**config.mk**
```make
export PLATFORM = ihp-sg13g2
export DESIGN_NAME = adder_arbiter_flat
export DESIGN_NICKNAME = d
export VERILOG_FILES = /design/src/rtl/adder_arbiter_if.sv /design/src/rtl/adder_arbiter.sv /design/src/flat_wrapper.sv
export SDC_FILE = /design/constraint.sdc
export NUM_CORES = 1
export LEC_CHECK = 0
export ABC_CLOCK_PERIOD_IN_PS = 1400
export BUFFER_PORTS_ARGS = -buffer_cell sg13g2_buf_2
export CORE_MARGIN = 35
export CORE_UTILIZATION = 49
export DETAILED_ROUTE_END_ITERATION = 12
export GPL_TIMING_DRIVEN = 0
export PLACE_DENSITY = 0.87
export RECOVER_POWER = 100
export SYNTH_ARGS = -nofsm -noshare
export SYNTH_HDL_FRONTEND = slang
export SYNTH_SLANG_ARGS = --single-unit
```
**constraint.sdc**
```tcl
create_clock -name clk -period 1.4 [get_ports clk]
set_input_delay 0.21 -clock clk [delete_from_list [all_inputs] [get_ports clk]]
set_output_delay 0.21 -clock clk [all_outputs]
set_load 0.02 [all_outputs]
```
**src/rtl/adder_arbiter_if.sv**
```systemverilog
// adder_arbiter_if
// Requester-side bundle for adder_arbiter: requests with their operand
// slices, the combinational grant vector, and the tagged result return.
//   req       : per-requester request, bit i qualifies slice i
//   a_in/b_in : packed operands, requester i uses [i*WIDTH +: WIDTH]
//   cin_in    : per-requester carry-in
//   gnt       : one-hot grant, combinational
//   rsp_valid : one-hot, one-cycle result strobe
//   rsp_sum   : result sum, meaningful only while rsp_valid is non-zero
//   rsp_cout  : result carry-out
//   busy      : an accepted operation has not yet returned its result
// master = requester side (the parent), slave = the arbiter.
interface adder_arbiter_if #(
   parameter int WIDTH = 16,
   parameter int NREQ  = 4
);
   logic [NREQ-1:0]       req;
   logic [NREQ*WIDTH-1:0] a_in;
   logic [NREQ*WIDTH-1:0] b_in;
   logic [NREQ-1:0]       cin_in;
   logic [NREQ-1:0]       gnt;
   logic [NREQ-1:0]       rsp_valid;
   logic [WIDTH-1:0]      rsp_sum;
   logic                  rsp_cout;
   logic                  busy;

   modport master (
      output req, a_in, b_in, cin_in,
      input  gnt, rsp_valid, rsp_sum, rsp_cout, busy
   );

   modport slave (
      input  req, a_in, b_in, cin_in,
      output gnt, rsp_valid, rsp_sum, rsp_cout, busy
   );
endinterface

```
**src/rtl/adder_arbiter.sv**
```systemverilog
// adder_arbiter
// Round-robin arbiter and two-stage sequencer that shares one external
// WIDTH-bit adder between NREQ requesters. One requester is granted per
// cycle; its operands are registered onto add_a/add_b/add_cin, and the
// adder's sum/carry are registered one edge later and returned with a
// one-hot rsp_valid tag. A grant in cycle T returns in cycle T+2.
//   clk      : rising-edge clock
//   rst      : asynchronous, active-low reset
//   bus      : requester bundle (adder_arbiter_if.slave)
//   add_a    : registered operand A to the shared adder
//   add_b    : registered operand B to the shared adder
//   add_cin  : registered carry-in to the shared adder
//   add_sum  : shared adder sum, combinational from add_a/add_b/add_cin
//   add_cout : shared adder carry-out
module adder_arbiter #(
   parameter int WIDTH = 16,
   parameter int NREQ  = 4,
   parameter int IDXW  = 2
) (
   input  logic                  clk,
   input  logic                  rst,
   adder_arbiter_if.slave        bus,
   output logic [WIDTH-1:0]      add_a,
   output logic [WIDTH-1:0]      add_b,
   output logic                  add_cin,
   input  logic [WIDTH-1:0]      add_sum,
   input  logic                  add_cout
);

   logic [IDXW-1:0] ptr;
   logic [IDXW-1:0] win_idx;
   logic [IDXW-1:0] cand_idx;
   logic            win;
   logic [NREQ-1:0] gnt_c;
   int              cand;

   logic            s1_valid;
   logic [IDXW-1:0] s1_idx;

   logic [NREQ-1:0] rsp_valid_q;
   logic [WIDTH-1:0] rsp_sum_q;
   logic            rsp_cout_q;

   // Round-robin search: walk the request vector starting at ptr, wrapping
   // modulo NREQ, and take the first set bit. The grant is forced low while
   // reset is held so nothing appears taken during reset.
   always_comb begin
      win      = 1'b0;
      win_idx  = '0;
      cand     = 0;
      cand_idx = '0;
      gnt_c    = '0;
      for (int k = 0; k < NREQ; k++) begin
         cand = int'(ptr) + k;
         if (cand >= NREQ) begin
            cand = cand - NREQ;
         end
         cand_idx = IDXW'(cand);
         if (!win && bus.req[cand_idx]) begin
            win     = 1'b1;
            win_idx = cand_idx;
         end
      end
      if (win && rst) begin
         gnt_c[win_idx] = 1'b1;
      end
   end

   // Stage 1: on a grant, move the priority pointer just past the winner and
   // capture the winner's operand slices onto the shared adder inputs. With
   // no grant the adder inputs hold so the adder does not toggle needlessly.
   always_ff @(posedge clk or negedge rst) begin
      if (!rst) begin
         ptr      <= '0;
         s1_valid <= 1'b0;
         s1_idx   <= '0;
         add_a    <= '0;
         add_b    <= '0;
         add_cin  <= 1'b0;
      end else begin
         if (win) begin
            ptr      <= (win_idx == IDXW'(NREQ - 1)) ? '0 : win_idx + 1'b1;
            s1_valid <= 1'b1;
            s1_idx   <= win_idx;
            add_a    <= bus.a_in[win_idx*WIDTH +: WIDTH];
            add_b    <= bus.b_in[win_idx*WIDTH +: WIDTH];
            add_cin  <= bus.cin_in[win_idx];
         end else begin
            s1_valid <= 1'b0;
         end
      end
   end

   // Stage 2: the adder has had a full cycle to settle on the stage-1
   // operands, so capture its result and tag it with the requester that was
   // granted. The result registers hold between operations.
   always_ff @(posedge clk or negedge rst) begin
      if (!rst) begin
         rsp_valid_q <= '0;
         rsp_sum_q   <= '0;
         rsp_cout_q  <= 1'b0;
      end else begin
         if (s1_valid) begin
            rsp_valid_q <= NREQ'(1) << s1_idx;
            rsp_sum_q   <= add_sum;
            rsp_cout_q  <= add_cout;
         end else begin
            rsp_valid_q <= '0;
         end
      end
   end

   // busy is built only from pipeline registers, so it has no path from req.
   assign bus.gnt       = gnt_c;
   assign bus.rsp_valid = rsp_valid_q;
   assign bus.rsp_sum   = rsp_sum_q;
   assign bus.rsp_cout  = rsp_cout_q;
   assign bus.busy      = s1_valid | (|rsp_valid_q);

endmodule
```
**src/flat_wrapper.sv**
```systemverilog
// flat-port wrapper written by rule: the top's interface ports become plain ports
module adder_arbiter_flat 
#(
   parameter int WIDTH = 16,
   parameter int NREQ  = 4,
   parameter int IDXW  = 2
)
  (clk, rst, add_a, add_b, add_cin, add_sum, add_cout, bus_req, bus_a_in, bus_b_in, bus_cin_in, bus_gnt, bus_rsp_valid, bus_rsp_sum, bus_rsp_cout, bus_busy);
  adder_arbiter_if #(.WIDTH(WIDTH), .NREQ(NREQ)) bus_i ();
  input  logic clk;
  input  logic rst;
  output logic [WIDTH-1:0] add_a;
  output logic [WIDTH-1:0] add_b;
  output logic add_cin;
  input  logic [WIDTH-1:0] add_sum;
  input  logic add_cout;
  input wire logic [$bits(bus_i.req)-1:0] bus_req;
  input wire logic [$bits(bus_i.a_in)-1:0] bus_a_in;
  input wire logic [$bits(bus_i.b_in)-1:0] bus_b_in;
  input wire logic [$bits(bus_i.cin_in)-1:0] bus_cin_in;
  output wire logic [$bits(bus_i.gnt)-1:0] bus_gnt;
  output wire logic [$bits(bus_i.rsp_valid)-1:0] bus_rsp_valid;
  output wire logic [$bits(bus_i.rsp_sum)-1:0] bus_rsp_sum;
  output wire logic [$bits(bus_i.rsp_cout)-1:0] bus_rsp_cout;
  output wire logic [$bits(bus_i.busy)-1:0] bus_busy;
  assign bus_i.req = bus_req;
  assign bus_i.a_in = bus_a_in;
  assign bus_i.b_in = bus_b_in;
  assign bus_i.cin_in = bus_cin_in;
  assign bus_gnt = bus_i.gnt;
  assign bus_rsp_valid = bus_i.rsp_valid;
  assign bus_rsp_sum = bus_i.rsp_sum;
  assign bus_rsp_cout = bus_i.rsp_cout;
  assign bus_busy = bus_i.busy;
  adder_arbiter #(.WIDTH(WIDTH), .NREQ(NREQ), .IDXW(IDXW)) u_core (.clk(clk), .rst(rst), .bus(bus_i), .add_a(add_a), .add_b(add_b), .add_cin(add_cin), .add_sum(add_sum), .add_cout(add_cout));
endmodule
```
**ihp-sg13g2_excerpts/config.mk**
```make
# Some lines of ihp-sg13g2/config.mk
# The design's config.mk overrides what is set with ?=.
export DONT_USE_CELLS += \
sg13g2_lgcp_1 \
sg13g2_sighold \
sg13g2_slgcp_1 \
sg13g2_dfrbp_2
export CORE_MARGIN ?= 17.5
export PLACE_DENSITY ?= 0.65
export MIN_ROUTING_LAYER    ?= Metal2
export MAX_ROUTING_LAYER    ?= Metal5
```
**ihp-sg13g2_excerpts/tech.lef**
```lef
# Some lines of ihp-sg13g2/lef/sg13g2_tech.lef
LAYER Metal1
  TYPE ROUTING ;
  DIRECTION HORIZONTAL ;
  PITCH 0.42 ;
  WIDTH 0.16 ;
END Metal1
LAYER Metal2
  TYPE ROUTING ;
  DIRECTION VERTICAL ;
  PITCH 0.48 ;
  WIDTH 0.20 ;
END Metal2
LAYER Metal3
  TYPE ROUTING ;
  DIRECTION HORIZONTAL ;
  PITCH 0.42 ;
  WIDTH 0.20 ;
END Metal3
LAYER Metal4
  TYPE ROUTING ;
  DIRECTION VERTICAL ;
  PITCH 0.48 ;
  WIDTH 0.20 ;
END Metal4
LAYER Metal5
  TYPE ROUTING ;
  DIRECTION HORIZONTAL ;
  PITCH 0.42 ;
  WIDTH 0.20 ;
END Metal5
# Some lines of ihp-sg13g2/lef/sg13g2_stdcell.lef
SITE CoreSite
  CLASS CORE ;
  SIZE 0.48 BY 3.78 ;
END CoreSite
```
**ihp-sg13g2_excerpts/setRC.tcl**
```tcl
# Some lines of ihp-sg13g2/setRC.tcl
# Resistance in kohm and capacitance in pF, per um of wire. Final timing uses extracted values instead.
set_layer_rc -layer Metal2 -resistance 2.53519E-03 -capacitance 1.69121E-04
set_layer_rc -layer Metal3 -resistance 1.54329E-03 -capacitance 1.82832E-04
set_layer_rc -layer Metal4 -resistance 6.31424E-04 -capacitance 1.66454E-04
set_layer_rc -layer Metal5 -resistance 6.84051E-04 -capacitance 8.57431E-05
set_wire_rc -signal -resistance 2.07259E-03 -capacitance 1.73072E-04
set_wire_rc -clock -resistance 2.48603E-03 -capacitance 1.44812E-04
```
**ihp-sg13g2_excerpts/cells.lib**
```liberty
/* Excerpt of the cell library that the flow read, with its values unchanged. It holds, for a
   selection of cell families, the type with the most instances after synthesis (run 1). It also
   covers part of the worst setup path after synthesis (run 1). Some of that path's arcs have their
   delay table, with only the index points near the path's slews and loads. Further tables are
   examples, with their first few index points only. Everything else is left out. */
/* ihp-sg13g2/lib/sg13g2_stdcell_typ_1p20V_25C.lib */
library (sg13g2_stdcell_typ_1p20V_25C) {
  delay_model : table_lookup;
  capacitive_load_unit (1,pf);
  leakage_power_unit : "1pW";
  time_unit : "1ns";
  voltage_unit : "1V";
  input_threshold_pct_fall : 50;
  input_threshold_pct_rise : 50;
  nom_temperature : 25;
  nom_voltage : 1.2;
  output_threshold_pct_fall : 50;
  output_threshold_pct_rise : 50;
  slew_lower_threshold_pct_fall : 20;
  slew_lower_threshold_pct_rise : 20;
  slew_upper_threshold_pct_fall : 80;
  slew_upper_threshold_pct_rise : 80;
  operating_conditions (sg13g2_stdcell_typ_1p20V_25C) {
    process : 1;
    temperature : 25;
    voltage : 1.2;
  }
  power_lut_template (POWER_7x7ds1) {
    variable_1 : input_transition_time;
    variable_2 : total_output_net_capacitance;
  }
  lu_table_template (TIMING_DELAY_7x7ds1) {
    variable_1 : input_net_transition;
    variable_2 : total_output_net_capacitance;
  }
  power_lut_template (passive_POWER_7x1ds1) {
    variable_1 : input_transition_time;
  }
  cell (sg13g2_a21oi_2) {
    area : 14.5152;
    pin (Y) {
      direction : "output";
      function : "!((A1*A2)+B1)";
      timing () {
        related_pin : "A2";
        timing_sense : negative_unate;
        timing_type : combinational;
        cell_rise (TIMING_DELAY_7x7ds1) {
          index_1 ("0.0186, 0.0966");
          index_2 ("0.001, 0.0468, 0.078");
          values ( \
            "0.0509954, 0.185723, 0.276053", \
            "0.0785486, 0.218856, 0.309313" \
          );
        }
      }
    }
    pin (A1) {
      direction : "input";
      capacitance : 0.00581304;
      rise_capacitance : 0.00575811;
      fall_capacitance : 0.00586796;
    }
    pin (A2) {
      direction : "input";
      capacitance : 0.00608028;
      rise_capacitance : 0.00617136;
      fall_capacitance : 0.0059892;
    }
    pin (B1) {
      direction : "input";
      capacitance : 0.00564011;
      rise_capacitance : 0.00578165;
      fall_capacitance : 0.00549856;
    }
  }
  cell (sg13g2_buf_8) {
    area : 23.5872;
    pin (X) {
      direction : "output";
      function : "A";
      timing () {
        related_pin : "A";
        timing_sense : positive_unate;
        timing_type : combinational;
        cell_rise (TIMING_DELAY_7x7ds1) {
          index_1 ("0.0186, 0.0966, 0.174");
          index_2 ("0.001, 0.1872");
          values ( \
            "0.0558704, 0.128711", \
            "0.0936785, 0.167695", \
            "0.118276, 0.194256" \
          );
        }
      }
    }
    pin (A) {
      direction : "input";
      capacitance : 0.00856578;
      rise_capacitance : 0.00870885;
      fall_capacitance : 0.00842272;
    }
  }
  cell (sg13g2_dfrbpq_1) {
    area : 48.9888;
    cell_leakage_power : 510.516;
    pin (Q) {
      direction : "output";
      function : "IQ";
      timing () {
        related_pin : "CLK";
        timing_sense : non_unate;
        timing_type : rising_edge;
        cell_rise (TIMING_DELAY_7x7ds1) {
          index_1 ("0.0186, 0.0966");
          index_2 ("0.001, 0.0234, 0.039");
          values ( \
            "0.156312, 0.221556, 0.264872", \
            "0.193883, 0.259702, 0.303134" \
          );
        }
      }
    }
    pin (CLK) {
      direction : "input";
      capacitance : 0.00276968;
      rise_capacitance : 0.00296935;
      fall_capacitance : 0.00253673;
      internal_power () {
        rise_power (passive_POWER_7x1ds1) {
          index_1 ("0.0186, 0.0966");
          values ( \
            "0.0110468, 0.0106605" \
          );
        }
      }
    }
    pin (D) {
      direction : "input";
      capacitance : 0.00141962;
      rise_capacitance : 0.00140953;
      fall_capacitance : 0.00142972;
    }
    pin (RESET_B) {
      direction : "input";
      capacitance : 0.00508666;
      rise_capacitance : 0.00509659;
      fall_capacitance : 0.00507838;
    }
    ff (IQ,IQN) {
      clear : "RESET_B'";
      clocked_on : "CLK";
      next_state : "D";
    }
  }
  cell (sg13g2_inv_1) {
    area : 5.4432;
    cell_leakage_power : 63.0032;
    pin (Y) {
      direction : "output";
      function : "!(A)";
    }
    pin (A) {
      direction : "input";
      capacitance : 0.00286745;
      rise_capacitance : 0.0029192;
      fall_capacitance : 0.00281571;
    }
  }
  cell (sg13g2_o21ai_1) {
    area : 9.072;
    cell_leakage_power : 126.64;
    pin (Y) {
      direction : "output";
      function : "!((A1+A2)*B1)";
      timing () {
        related_pin : "A1";
        timing_sense : negative_unate;
        timing_type : combinational;
        cell_fall (TIMING_DELAY_7x7ds1) {
          index_1 ("0.0186, 0.0966");
          index_2 ("0.001, 0.0234, 0.039");
          values ( \
            "0.0463427, 0.141384, 0.206096", \
            "0.0732122, 0.176555, 0.241735" \
          );
        }
      }
      internal_power () {
        related_pin : "B1";
        rise_power (POWER_7x7ds1) {
          index_1 ("0.0186, 0.0966");
          index_2 ("0.001, 0.0234");
          values ( \
            "0.00172614, 0.00224959", \
            "0.00156982, 0.00200902" \
          );
        }
      }
    }
    pin (A1) {
      direction : "input";
      capacitance : 0.00337155;
      rise_capacitance : 0.00346418;
      fall_capacitance : 0.00327892;
    }
    pin (A2) {
      direction : "input";
      capacitance : 0.0033406;
      rise_capacitance : 0.00352754;
      fall_capacitance : 0.00315366;
    }
    pin (B1) {
      direction : "input";
      capacitance : 0.00320963;
      rise_capacitance : 0.00329962;
      fall_capacitance : 0.00311964;
    }
  }
}
```
; After elaboration in Yosys (flattened, before gate mapping)
; Index checks and enable logic that the tools add are counted.
[totals]
elab_cells = 69
input_bits = 155
ff_bits = 59
output_inout_bits = 59
[classes]
muxes = 28
reduce_logical = 9
n_lt_le_gt_ge = 10
addsub = 8
shifts = 3
n_bitwise = 1
n_eq_ne = 1
[op_table]
columns = operator, n
row1 = $shiftx A64 B7 Y16, 2
row2 = $mux W2, 9
row3 = $lt A2 B3 Y1 const B, 5
row4 = $mux W1, 11
row5 = $bmux W1 S2, 5
row6 = $ge A3 B3 Y1 const B, 3
row7 = $mux W4, 2
row8 = $sub A2 B1 Y2 const B, 4
row9 = $add A2 B2 Y3 const B, 2
row10 = $logic_and A1 B1 Y1, 5
row11 = $reduce_or A4 Y1, 1
row12 = $shl A1 B2 Y4 const A, 1
row13 = $add A2 B1 Y3 const B, 1
row14 = $ge A2 B3 Y1 const B, 1
row15 = $logic_not A1 Y1, 3
row16 = $add A2 B1 Y2 const B, 1
row17 = $demux W1 S2, 1
row18 = $eq A2 B2 Y1 const B, 1
row19 = $ge A2 B1 Y1 const B, 1
row20 = $or A1 B1 Y1, 1

; Logic depth before layout (Yosys ltp)
; Gate-level depths: netlist (run 1).
[logic_depth]
depth_word = 19
depth_mapped = 9
ltp_nobuf = 6

; Worst setup path before layout (run 1)
; Ideal clock, no wire load.
[synth_timing]
kind = flip-flop to output port
start = reg u_core.ptr[0]
end = out bus_gnt[2]
arrival_time_ns = 0.941
path_buffers = 2
stages_incl_launch_ff = 7
required_ns = 1.190
slack_ns = 0.249
cell_sequence = dfrbpq_1 buf_8 nor2b_1 o21ai_1 a21oi_2 buf_4 nor2b_1
[synth_between]
elab_chain_len = 19
elab_cells_between_ends = 44
classes_between = add/sub: 7 / order compare: 6 / mux: 23 / reduce/logical: 8
[synth_lines]
columns = element, line
row1 = start: declaration, adder_arbiter.sv:30  ; logic [IDXW-1:0] ptr;
row2 = start signal: assignment, adder_arbiter.sv:82  ; ptr <= (win_idx == IDXW'(NREQ - 1)) ? '0 : win_idx + 1'b1;
row3 = branches (longest 18 deep; another with $add A2 B1 Y3), n/a
row4 = $mux W4 (*), adder_arbiter.sv:64  ; if (win && rst) begin
row5 = end: declaration, flat_wrapper.sv:21  ; output wire logic [$bits(bus_i.gnt)-1:0] bus_gnt;
; Every way passes the cells marked *. The select of a mux whose other input is x is not followed.

; Worst setup path after layout (run 1)
[layout_timing]
start = reg u_core.ptr[1]
end = out bus_gnt[3]
; The elaborated chain is that of the path after synthesis.

; The excerpt's cells in the synthesized netlist (run 1)
[synth_cells_by_type]
columns = lib_cell, n, area_um2
row1 = inv_1, 63, 342.9
row2 = dfrbpq_1, 59, 2890.3
row3 = o21ai_1, 43, 390.1
row4 = buf_8, 16, 377.4
row5 = a21oi_2, 2, 29.0
row6 = other types (24), 262, 3167.0
row7 = total, 445, 7196.8

; Worst setup path after synthesis (run 1), arc by arc
; Ideal clock, no wire load.
[synth_path_start]
kind = flip-flop to output port
launch_clk_at_ns = 0.0000
[synth_arcs]
columns = lib_cell, arc, edges, in_slew_ns, output_load_pF, arc_delay_ns
row1 = dfrbpq_1, CLK -> Q, rise -> rise, 0.0000, 0.0138, 0.1845
row2 = buf_8, A -> X, rise -> rise, 0.0662, 0.0292, 0.0901
row3 = nor2b_1, B_N -> Y, rise -> rise, 0.0301, 0.0066, 0.1097
row4 = o21ai_1, A1 -> Y, rise -> fall, 0.0735, 0.0060, 0.0877
row5 = a21oi_2, A2 -> Y, fall -> rise, 0.0597, 0.0217, 0.1278
row6 = buf_4, A -> X, rise -> rise, 0.1174, 0.0298, 0.1446
row7 = nor2b_1, B_N -> Y, rise -> rise, 0.0500, 0.0200, 0.1968
[synth_path_end]
arrival_time_ns = 0.9412
required_ns = 1.1900
slack_ns = 0.2488

==> results of run 1 <==
## per-stage QoR
stage	total power, W	setup TNS (ns)
floorplan	0.004130	0
global placement	0.004811	-0.2942
detailed placement	0.004962	-11.50
CTS	0.006595	-0.3820
global route	0.006944	-2.828
finish	0.006672	-1.031
## final cells by class
class / count / area, µm²
Fill cell: 649 / 3701
Multi-Input combinational cell: 278 / 3103
Timing Repair Buffer: 286 / 2930
Sequential cell: 59 / 2894
Buffer: 40 / 776.6
Clock buffer: 17 / 391.9
Inverter: 64 / 350.2
Clock inverter: 5 / 27.22
## flip-flops by register name, summed over array words and instances (netlist names), 2 cells and up
signal	cells
u_core.bus.rsp_sum	16
u_core.ptr	2
u_core.add_b	16
u_core.s1_idx	2
u_core.bus.rsp_valid	4
u_core.add_a	16
## metal layers
metal	GRT usage, %	up-vias
Metal2	23.11	2150
Metal5	0	-
Metal1	-	2207
Metal3	15.03	183
Metal4	0.02378	0
## how the worst min path moves through the flow
stage                           startpoint                      end  cells past startpoint  slack (ns)
after CTS                       add_sum[8]    u_core.bus.rsp_sum[8]                      2        0.05
final                           add_sum[8]    u_core.bus.rsp_sum[8]                      2        0.07
after global routing            add_sum[8]    u_core.bus.rsp_sum[8]                      2        0.04
after global placement    u_core.s1_idx[0]  u_core.bus.rsp_valid[0]                      1        0.25
after detailed placement  u_core.s1_idx[0]  u_core.bus.rsp_valid[0]                      1        0.26
after floorplan           u_core.s1_idx[0]  u_core.bus.rsp_valid[0]                      1        0.24
## cell families (layout without fill, tap and decap cells)
logic type             Yosys count  after routing  synth area share, %
multiplexers                    18             18                4.538
AO/OA/AOI/OAI                  163            163                25.02
flip-flops                      59             59                40.16
buffers and inverters          108            412                17.27
AND/OR/NAND/NOR                 97             97                13.01
## worst max-delay path, delay by kind of cell (launching register included)
family / cells / cell delay, ns
DFF: 1 / 0.21
buffers and inverters: 5 / 0.43
AOI/OAI and AO/OA: 2 / 0.19
and+or+nand+nor: 1 / 0.09
## power by group through the flow
stage	clock (W)	sequential (W)	combinational, W
3_3_place_gp	0	0.00286	0.00195
4_1_cts	0.00141	0.00286	0.00233
2_1_floorplan	0	0.00305	0.00108
6_report	0.00139	0.00286	0.00243
5_1_grt	0.00148	0.00288	0.00258
3_5_place_dp	0	0.00288	0.00209
## layout by cell type (no fill, tap or decap), types with 17 or more instances in the layout
master	instances
a221oi_1	23
buf_8	40
nand2_1	19
inv_1	68
dfrbpq_1	57
mux2_1	18
a21oi_1	33
buf_2	165
o21ai_1	43
a22oi_1	24
buf_1	107
buf_4	17
a21o_1	26
## what timing repair did
item | in CTS | in global routing
gates cloned | 0 | 0
gates resized for setup | 57 | 43
pin swaps | 10 | 38
setup buffers | 19 | 15
setup endpoints to repair | 37 | 34
==> results.json, run 1 <==
{
  "status": "finished with violations",
  "failed_checks": "fanout limit, setup timing",
  "grt_first_pass_wirelength_um": 36780,
  "dieHeight_um": 191.2,
  "setup_ws_ns": -0.07577,
  "cts_made_buffers": 17,
  "cts_buffer_depth": 2,
  "antenna_cells": 0,
  "dp.cells": 702,
  "ant_nets": 0,
  "antenna_found_initial": 0,
  "dr_wl_metal4_um": 1061,
  "finalSetupViolCount": 25,
  "hold_viol_final": 0,
  "p_switching_w": 0.001809,
  "syn-cell-area_mm2": 0.007198,
  "grt_usage_pct": 9.338,
  "drv_cap": 0,
  "drt-pass1-iter-count": 5,
  "hold_buffers": 0,
  "row_count": 31,
  "portBuffers": 210,
  "finalCritPeriodShare_pct": 105.4,
  "synth_top_area_share_pct": 40.16,
  "r2r_end": "u_core.add_a[10]",
  "syn_inst": 445,
  "final-instance-count-excl-fill": 749,
  "ir_worst_vdd_mv": 9.978,
  "yosys_warnings": 1,
  "dr_wl_metal3_um": 12060,
  "grt-ovfl-total": 0,
  "ys_seq_elements": 59,
  "hp-class": "in2reg",
  "arrival_ns": 1.27,
  "wl_metal2_um": 13560,
  "cp_common_cell": "buf_16",
  "routed.top_layer": "Metal4",
  "clock_power_share_pct": 20.8,
  "crit_path_end": "bus_gnt[3]",
  "r2r_cells": 11,
  "period_needed_ns": 1.476,
  "htree_num_levels": 4,
  "dieArea_mm2": 0.03656,
  "area_growth_pct": 45.50,
  "p_per_area_mw_per_mm2": 637.1,
  "synthDistinctLibCells": 29,
  "synth_largest_area_cell": "dfrbpq_1",
  "cp_data_required_time_ns": 1.19,
  "worstSkewPairLatency_ns": 0.33,
  "internal_power_w": 0.004863,
  "dp_hpwl_um": 22330,
  "post_drt_wl_per_cell_um": 35.62,
  "yosys-top-cells-area": "dfrbpq_1 40%, o21ai_1 5.4%, buf_8 5.2%",
  "crit_fanout": 8,
  "cp-startpoint": "u_core.ptr[1]",
  "cts.sinks": 59,
  "max_stage_delay_ns": 0.21,
  "cp_slowest_cell": "dfrbpq_2",
  "finalWeightedCongestion": 0.6128,
  "die_w_um": 191.2,
  "pwr-share-comb_pct": 36.4,
  "start_util_pct": 50.78,
  "netlist_top_cells_count": "63 x inv_1, 59 x dfrbpq_1, 43 x o21ai_1, 36 x a21oi_1, 26 x a21o_1",
  "synth_area_per_cell_um2": 16.17,
  "drc": 0,
  "drive_above_1_share_pct": 35.91,
  "via_per_inst": 6.061,
  "drv_fanout": 1,
  "yosys.cell_count.top_type": "inv_1",
  "slew_headroom_pct": 89.46,
  "r2r-start": "u_core.ptr[1]",
  "skew_ns": 0.002455,
  "grt_pass1_vias": 4582,
  "fin_util_pct": 73.89,
  "rsz0062_at_grt": "yes",
  "ys_seq_area_share_pct": 40.16,
  "end_kind": "primary output",
  "swShare_pct": 27.11,
  "drv_slew": 0,
  "start_kind": "register",
  "power_frac_seq_pct": 42.8,
  "clockRootBuffer": "buf_4",
  "dpl_cell_area_mm2": 0.009444,
  "layout.nets": 901,
  "final_cell_area_mm2": 0.01047,
  "ioPinCount": 214,
  "tap_cells": 0,
  "ys_dominant_reg_cell": "dfrbpq_1",
  "routed-via-count": 4540,
  "r2r_setup_slack_ns": -0.07,
  "power_leakage_nw": 333.2,
  "tightest_slew_ns": 0.2643,
  "timing.fmax_mhz": 677.6,
  "preCtsSetupSlack_ns": -0.4301,
  "grt_max_degree": 17,
  "fin_hold_ws_ns": 0.07482,
  "cts_tree": "done",
  "drt_iter0_markers": 440,
  "drt-total-wl_um": 26680,
  "core-area_mm2": 0.01417,
  "synth_nets": 600,
  "cp_cell_sequence": "buf_16, buf_16, o21ai_1, a21oi_2, buf_8, buf_16, nor2b_1, buf_2",
  "clk_pin_slew_ns": 0.03,
  "crit_type": "reg2out"
}
(Power assumes the default switching activity.)
==> inputs of run 2 (changes only) <==
--- a/config.mk
+++ b/config.mk
@@ -5,13 +5,14 @@
 export SDC_FILE = /design/constraint.sdc
 export NUM_CORES = 1
 export LEC_CHECK = 0
-export ABC_CLOCK_PERIOD_IN_PS = 1400
+export ABC_CLOCK_PERIOD_IN_PS = 1790
 export BUFFER_PORTS_ARGS = -buffer_cell sg13g2_buf_2
 export CORE_MARGIN = 35
-export CORE_UTILIZATION = 49
+export CORE_UTILIZATION = 53
 export DETAILED_ROUTE_END_ITERATION = 12
 export GPL_TIMING_DRIVEN = 0
-export PLACE_DENSITY = 0.87
+export MAX_ROUTING_LAYER = Metal4
+export PLACE_DENSITY = 0.93
 export RECOVER_POWER = 100
 export SYNTH_ARGS = -nofsm -noshare
 export SYNTH_HDL_FRONTEND = slang
==> constraint.sdc (replaced) <==
create_clock -name clk -period 1.79 [get_ports clk]
set_input_delay 0.2685 -clock clk [delete_from_list [all_inputs] [get_ports clk]]
set_output_delay 0.2685 -clock clk [all_outputs]
set_load 0.02 [all_outputs]
==> run 2 against run 1 <==
The flow finishes with violations (fanout limit). Sequential share of layout area rose by 1.9 points. Critical path depth rose by 1. Power shrank 27%. Cell count shrank 2.5%. Clock skew up 0.00081 ns. Die area is 4.8% lower. Non-clock buffer count is 19 lower. Core utilization increased by 0.45 points. Count of clock-buffer cells in the layout unchanged. Worst setup slack better by 0.14 ns. Global-route usage up 3.9 points. Register-to-register slack improved by 0.16 ns.
==> results.json, run 2 (synthesis gave the netlist of run 1 again) <==
{
  "setup-tns-final_ns": 0,
  "grt-ovfl-total": 0,
  "crit_type": "reg2out",
  "hold_viol_final": 0,
  "area_growth_pct": 36.05,
  "finalSetupViolCount": 0,
  "ioPinCount": 214,
  "rsz0062_at_grt": "no",
  "cp_data_required_time_ns": 1.52,
  "r2r_setup_slack_ns": 0.09,
  "worstSkewPairLatency_ns": 0.32,
  "cts_made_buffers": 17,
  "cp_cell_sequence": "buf_16, buf_16, buf_2, o21ai_1, a21oi_2, buf_4, buf_4, nor2b_1, buf_2",
  "start_kind": "register",
  "row_count": 30,
  "slew_headroom_pct": 89.92,
  "cp-startpoint": "u_core.ptr[1]",
  "layout_commonest_cell": "buf_2",
  "finalCritPeriodShare_pct": 96.40,
  "dp.cells": 703,
  "grt_first_pass_wirelength_um": 35640,
  "die_w_um": 186.5,
  "status": "finished with violations",
  "failed_checks": "fanout limit",
  "cp_top_family": "buffers and inverters",
  "hp-class": "in2reg",
  "preCtsSetupSlack_ns": -0.07903,
  "p_per_area_mw_per_mm2": 500.7,
  "setup_ws_ns": 0.06446,
  "dp_hpwl_um": 22180,
  "r2r_cells": 10,
  "routed-via-count": 4498,
  "drt-total-wl_um": 26040,
  "post_drt_wl_per_cell_um": 35.67,
  "wl_metal2_um": 13170,
  "crit_fanout": 8,
  "tightest_slew_ns": 0.2527,
  "max_stage_delay_ns": 0.21,
  "finalWeightedCongestion": 0.7740,
  "drc": 0,
  "timing.fmax_mhz": 579.5,
  "clockRootBuffer": "buf_4",
  "start_util_pct": 54.64,
  "grt_usage_pct": 13.27,
  "skew_ns": 0.003264,
  "portBuffers": 210,
  "crit_path_end": "bus_gnt[3]",
  "tap_cells": 0,
  "dieArea_mm2": 0.03480,
  "layout.cells.most_common_list": "162 x buf_2, 113 x buf_1, 69 x inv_1",
  "drt_iter0_markers": 287,
  "ir_worst_vdd_mv": 7.598,
  "cp_slowest_cell": "dfrbpq_2",
  "arrival_ns": 1.46,
  "cts.sinks": 59,
  "dr_wl_metal4_um": 881,
  "core-area_mm2": 0.01317,
  "drv_slew": 0,
  "power_leakage_nw": 293.2,
  "r2r-start": "u_core.ptr[1]",
  "end_kind": "primary output",
  "grt_max_degree": 17,
  "drv_cap": 0,
  "path_buf_inv": 6,
  "antenna_cells": 0,
  "clk_pin_slew_ns": 0.03,
  "cts_tree": "done",
  "drive_above_1_share_pct": 32.60,
  "grt_pass1_vias": 4485,
  "cp.depth": 9,
  "cts_buffer_depth": 2,
  "period_needed_ns": 1.726,
  "final-instance-count-excl-fill": 730,
  "drv_fanout": 1,
  "dieHeight_um": 186.5,
  "layout.nets": 882,
  "htree_num_levels": 4,
  "antenna_found_initial": 0,
  "ant_nets": 0,
  "drt-pass1-iter-count": 4,
  "r2r_end": "u_core.add_b[6]",
  "via_per_inst": 6.162,
  "fin_hold_ws_ns": 0.1326,
  "dr_wl_metal3_um": 11990
}
run 2: cell count changes in the layout (fill, tap and decap cells not counted), moves of 2 or more:
cell	previous run	this run
buf_2	165	162
buf_4	17	11
a21oi_1	33	36
nor3_1	12	14
buf_8	40	32
buf_1	107	113
buf_16	14	5
nor3_2	2	0
a21oi_2	5	2
run 2: where the power goes:
group / internal (W) / switching [W] / total [W]
Combinational: 0.000728 / 0.000856 / 0.00158
Sequential: 0.00214 / 0.0000973 / 0.00224
Clock: 0.000680 / 0.000401 / 0.00108
run 2: metrics by stage:
step                      cell area, µm²  total power, W  utilization [%]
after floorplan                     7198        0.003230                -
after global placement              9103        0.003747            69.10
after detailed placement            9451        0.003884            71.75
after CTS                           9916        0.004984            75.28
after global routing                9792        0.005096            74.34
final                               9792        0.004903            74.34
run 2: worst min-delay path by stage:
| stage | to | depth (start not counted) | start |
|---|---|---|---|
| after detailed placement | u_core.bus.rsp_valid[0] | 1 | u_core.s1_idx[0] |
| after global routing | u_core.bus.rsp_sum[9] | 2 | add_sum[9] |
| after global placement | u_core.bus.rsp_valid[0] | 1 | u_core.s1_idx[0] |
| after CTS | u_core.bus.rsp_sum[7] | 2 | add_sum[7] |
| final | u_core.bus.rsp_sum[5] | 2 | add_sum[5] |
| after floorplan | u_core.bus.rsp_valid[0] | 1 | u_core.s1_idx[0] |
run 2: final cells by class:
cell class / count / area, µm²
Buffer: 44 / 805.6
Sequential cell: 59 / 2894
Multi-Input combinational cell: 278 / 3077
Inverter: 64 / 348.4
Timing Repair Buffer: 263 / 2248
Clock buffer: 17 / 391.9
Fill cell: 615 / 3380
Clock inverter: 5 / 27.22
run 2: timing repair:
item,4_1_cts,5_1_grt
pin swaps,2,3
setup buffers,2,3
gates resized for setup,10,11
gates cloned,0,0
hold buffers,0,0
setup endpoints to repair,26,9
run 2: routing by layer:
metal	up-vias	track usage (%)	share of wire (%)
Metal5	-	-	0
Metal3	179	15.61	46
Metal1	2169	-	-
Metal4	0	0.1791	3.4
Metal2	2150	23.38	51
==> inputs of run 3 (changes only) <==
==> constraint.sdc (replaced) <==
create_clock -name clk -period 1.79 [get_ports clk]
set_input_delay 0.179 -clock clk [delete_from_list [all_inputs] [get_ports clk]]
set_output_delay 0.179 -clock clk [all_outputs]
set_load 0.02 [all_outputs]
==> run 3 against run 2 <==
The flow still finishes with violations (fanout limit). Sequential cell count did not move. Sequential power hardly changed. Worst setup slack lost 0.018 ns. Sequential share of layout area grew 0.32 points. Power decreased by 1.1%. Register-to-register slack got worse by 0.04 ns. Global-route usage hardly changed. Core utilization fell by 0.85 points. Die area unchanged. Critical path type is now reg2reg. Largest cell class unchanged.
==> results.json, run 3 (synthesis gave the netlist of run 1 again) <==
{
  "status": "finished with violations",
  "failed_checks": "fanout limit",
  "max_stage_delay_ns": 0.27,
  "dieArea_mm2": 0.03480,
  "slew_headroom_pct": 89.72,
  "start_kind": "register",
  "die_w_um": 186.5,
  "r2r-start": "u_core.ptr[1]",
  "crit_type": "reg2reg",
  "setup_ws_ns": 0.04665,
  "hold_buffers": 0,
  "grt_max_degree": 17,
  "grt_pass1_vias": 4493,
  "row_count": 30,
  "p_per_area_mw_per_mm2": 500.9,
  "power.total_w": 0.004849,
  "cts_buffer_depth": 2,
  "hp-class": "in2reg",
  "drv_slew": 0,
  "wl_metal2_um": 12890,
  "cp_slowest_cell": "dlygate4sd2_1",
  "antenna_found_initial": 0,
  "rsz0062_at_grt": "no",
  "ir_worst_vdd_mv": 9.045,
  "skew_ns": 0.002922,
  "clock_power_share_pct": 22.2,
  "cts_made_buffers": 17,
  "cp_cell_sequence": "buf_16, nand2b_1, a21oi_1, buf_16, buf_1, dlygate4sd2_1, buf_1, or3_2, a21o_1, a22oi_1",
  "via_per_inst": 6.124,
  "clk_pin_slew_ns": 0.03,
  "worstSkewPairLatency_ns": 0.32,
  "drt-total-wl_um": 25800,
  "hold_viol_final": 0,
  "finalWeightedCongestion": 0.7740,
  "grt_usage_pct": 13.28,
  "portBuffers": 210,
  "dr_wl_metal4_um": 1063,
  "end_kind": "register",
  "routed-via-count": 4452,
  "drc": 0,
  "tightest_slew_ns": 0.2577,
  "power_frac_seq_pct": 46.1,
  "cts.sinks": 59,
  "start_util_pct": 54.64,
  "drive_above_1_share_pct": 31.77,
  "swShare_pct": 27.52,
  "crit_fanout": 8,
  "drv_cap": 0,
  "layout.nets": 879,
  "cp-startpoint": "u_core.ptr[1]",
  "ioPinCount": 214,
  "nFillCells": 619,
  "dieHeight_um": 186.5,
  "drt-pass1-iter-count": 4,
  "fin_hold_ws_ns": 0.04168,
  "min-delay-start": "add_sum[5]",
  "internal_power_w": 0.003514,
  "pwr-share-comb_pct": 31.7,
  "grt_first_pass_wirelength_um": 35680,
  "power_leakage_nw": 297.8,
  "timing.fmax_mhz": 573.6,
  "dp.cells": 703,
  "ant_nets": 0,
  "drv_fanout": 1,
  "finalCritPeriodShare_pct": 97.39,
  "period_needed_ns": 1.743,
  "final-instance-count-excl-fill": 727,
  "arrival_ns": 1.94,
  "preCtsSetupSlack_ns": -0.06557,
  "tap_cells": 0,
  "finalSetupViolCount": 0,
  "antenna_cells": 0,
  "area_growth_pct": 34.48,
  "top_usage_layer": "Metal2",
  "grt_use_metal2_pct": 23.34,
  "core-area_mm2": 0.01317,
  "grtUsagemetal3_pct": 15.64,
  "post_drt_wl_per_cell_um": 35.49,
  "p_switching_w": 0.001335,
  "grt-ovfl-total": 0,
  "use_metal4_pct": 0.2174,
  "clockRootBuffer": "buf_4",
  "dr_wl_metal3_um": 11850,
  "dp_hpwl_um": 22180,
  "layout.cells.most_common_list": "162 x buf_2, 113 x buf_1, 69 x inv_1",
  "htree_num_levels": 4,
  "layout_commonest_cell": "buf_2",
  "cts_tree": "done",
  "cp_data_required_time_ns": 1.98,
  "drt_iter0_markers": 291
}
run 3: cell count changes in the layout (fill, tap and decap cells not counted):
cell / change
buf_8: -3
nand2b_2: -1
nand2b_1: +1
dfrbpq_2: -1
buf_16: -1
dlygate4sd2_1: +1
nor2b_2: -1
nor2b_1: +1
dfrbpq_1: +1
run 3: path summary, 6_finish.rpt:
kind	end	slack (ns)	cells past startpoint
max in group asynchronous	u_core.bus.rsp_valid[3]	0.84	5
min reg2reg	u_core.bus.rsp_valid[2]	0.27	1
min in group asynchronous	u_core.ptr[0]	0.21	2
min	u_core.bus.rsp_sum[5]	0.04	2
max	u_core.add_a[13]	0.05	10
max reg2reg	u_core.add_a[13]	0.05	10
run 3: stage by stage:
| step | instance area (µm²) | TNS (ns) | util [%] |
|---|---|---|---|
| 2_1_floorplan | 7198 | 0 | - |
| 3_3_place_gp | 9103 | 0 | 69.10 |
| 3_5_place_dp | 9451 | -0.4103 | 71.75 |
| 4_1_cts | 9896 | 0 | 75.12 |
| 5_1_grt | 9680 | 0 | 73.48 |
| 6_report | 9680 | 0 | 73.48 |
run 3: final cells by class:
class | count | area, µm² | share of cell area, %
clock buffer | 17 | 391.9 | 4.049
clock inverter | 5 | 27.22 | 0.2812
multi-input combinational | 278 | 3068 | 31.70
buffer | 44 | 765.7 | 7.910
timing repair buffer | 260 | 2186 | 22.59
inverter | 64 | 348.4 | 3.599
sequential | 59 | 2892 | 29.88
run 3: power by group through the flow:
stage          sequential, W  combinational, W  clock, W
3_3_place_gp         0.00224           0.00151         0
3_5_place_dp         0.00225           0.00163         0
2_1_floorplan        0.00239          0.000842         0
6_report             0.00224           0.00154   0.00108
4_1_cts              0.00224           0.00165   0.00109
5_1_grt              0.00225           0.00165   0.00115
run 3: worst max-delay path, delay by kind of cell, from the launching register on:
| family | cells | cell delay, ns |
|---|---|---|
| AOI/OAI and AO/OA | 3 | 0.33 |
| buffers and inverters | 5 | 0.78 |
| DFF | 1 | 0.22 |
| and+or+nand+nor | 2 | 0.28 |
run 3: per-layer routing:
| layer | vias up | part of all wire (%) |
|---|---|---|
| Metal5 | - | 0 |
| Metal2 | 2084 | 50 |
| Metal3 | 208 | 46 |
| Metal1 | 2160 | - |
| Metal4 | 0 | 4.1 |
run 3: repair_timing:
action,4_1_cts,5_1_grt
resized for setup,5,5
pin swaps,1,1
setup buffers,2,0
endpoints found under the setup margin,25,9
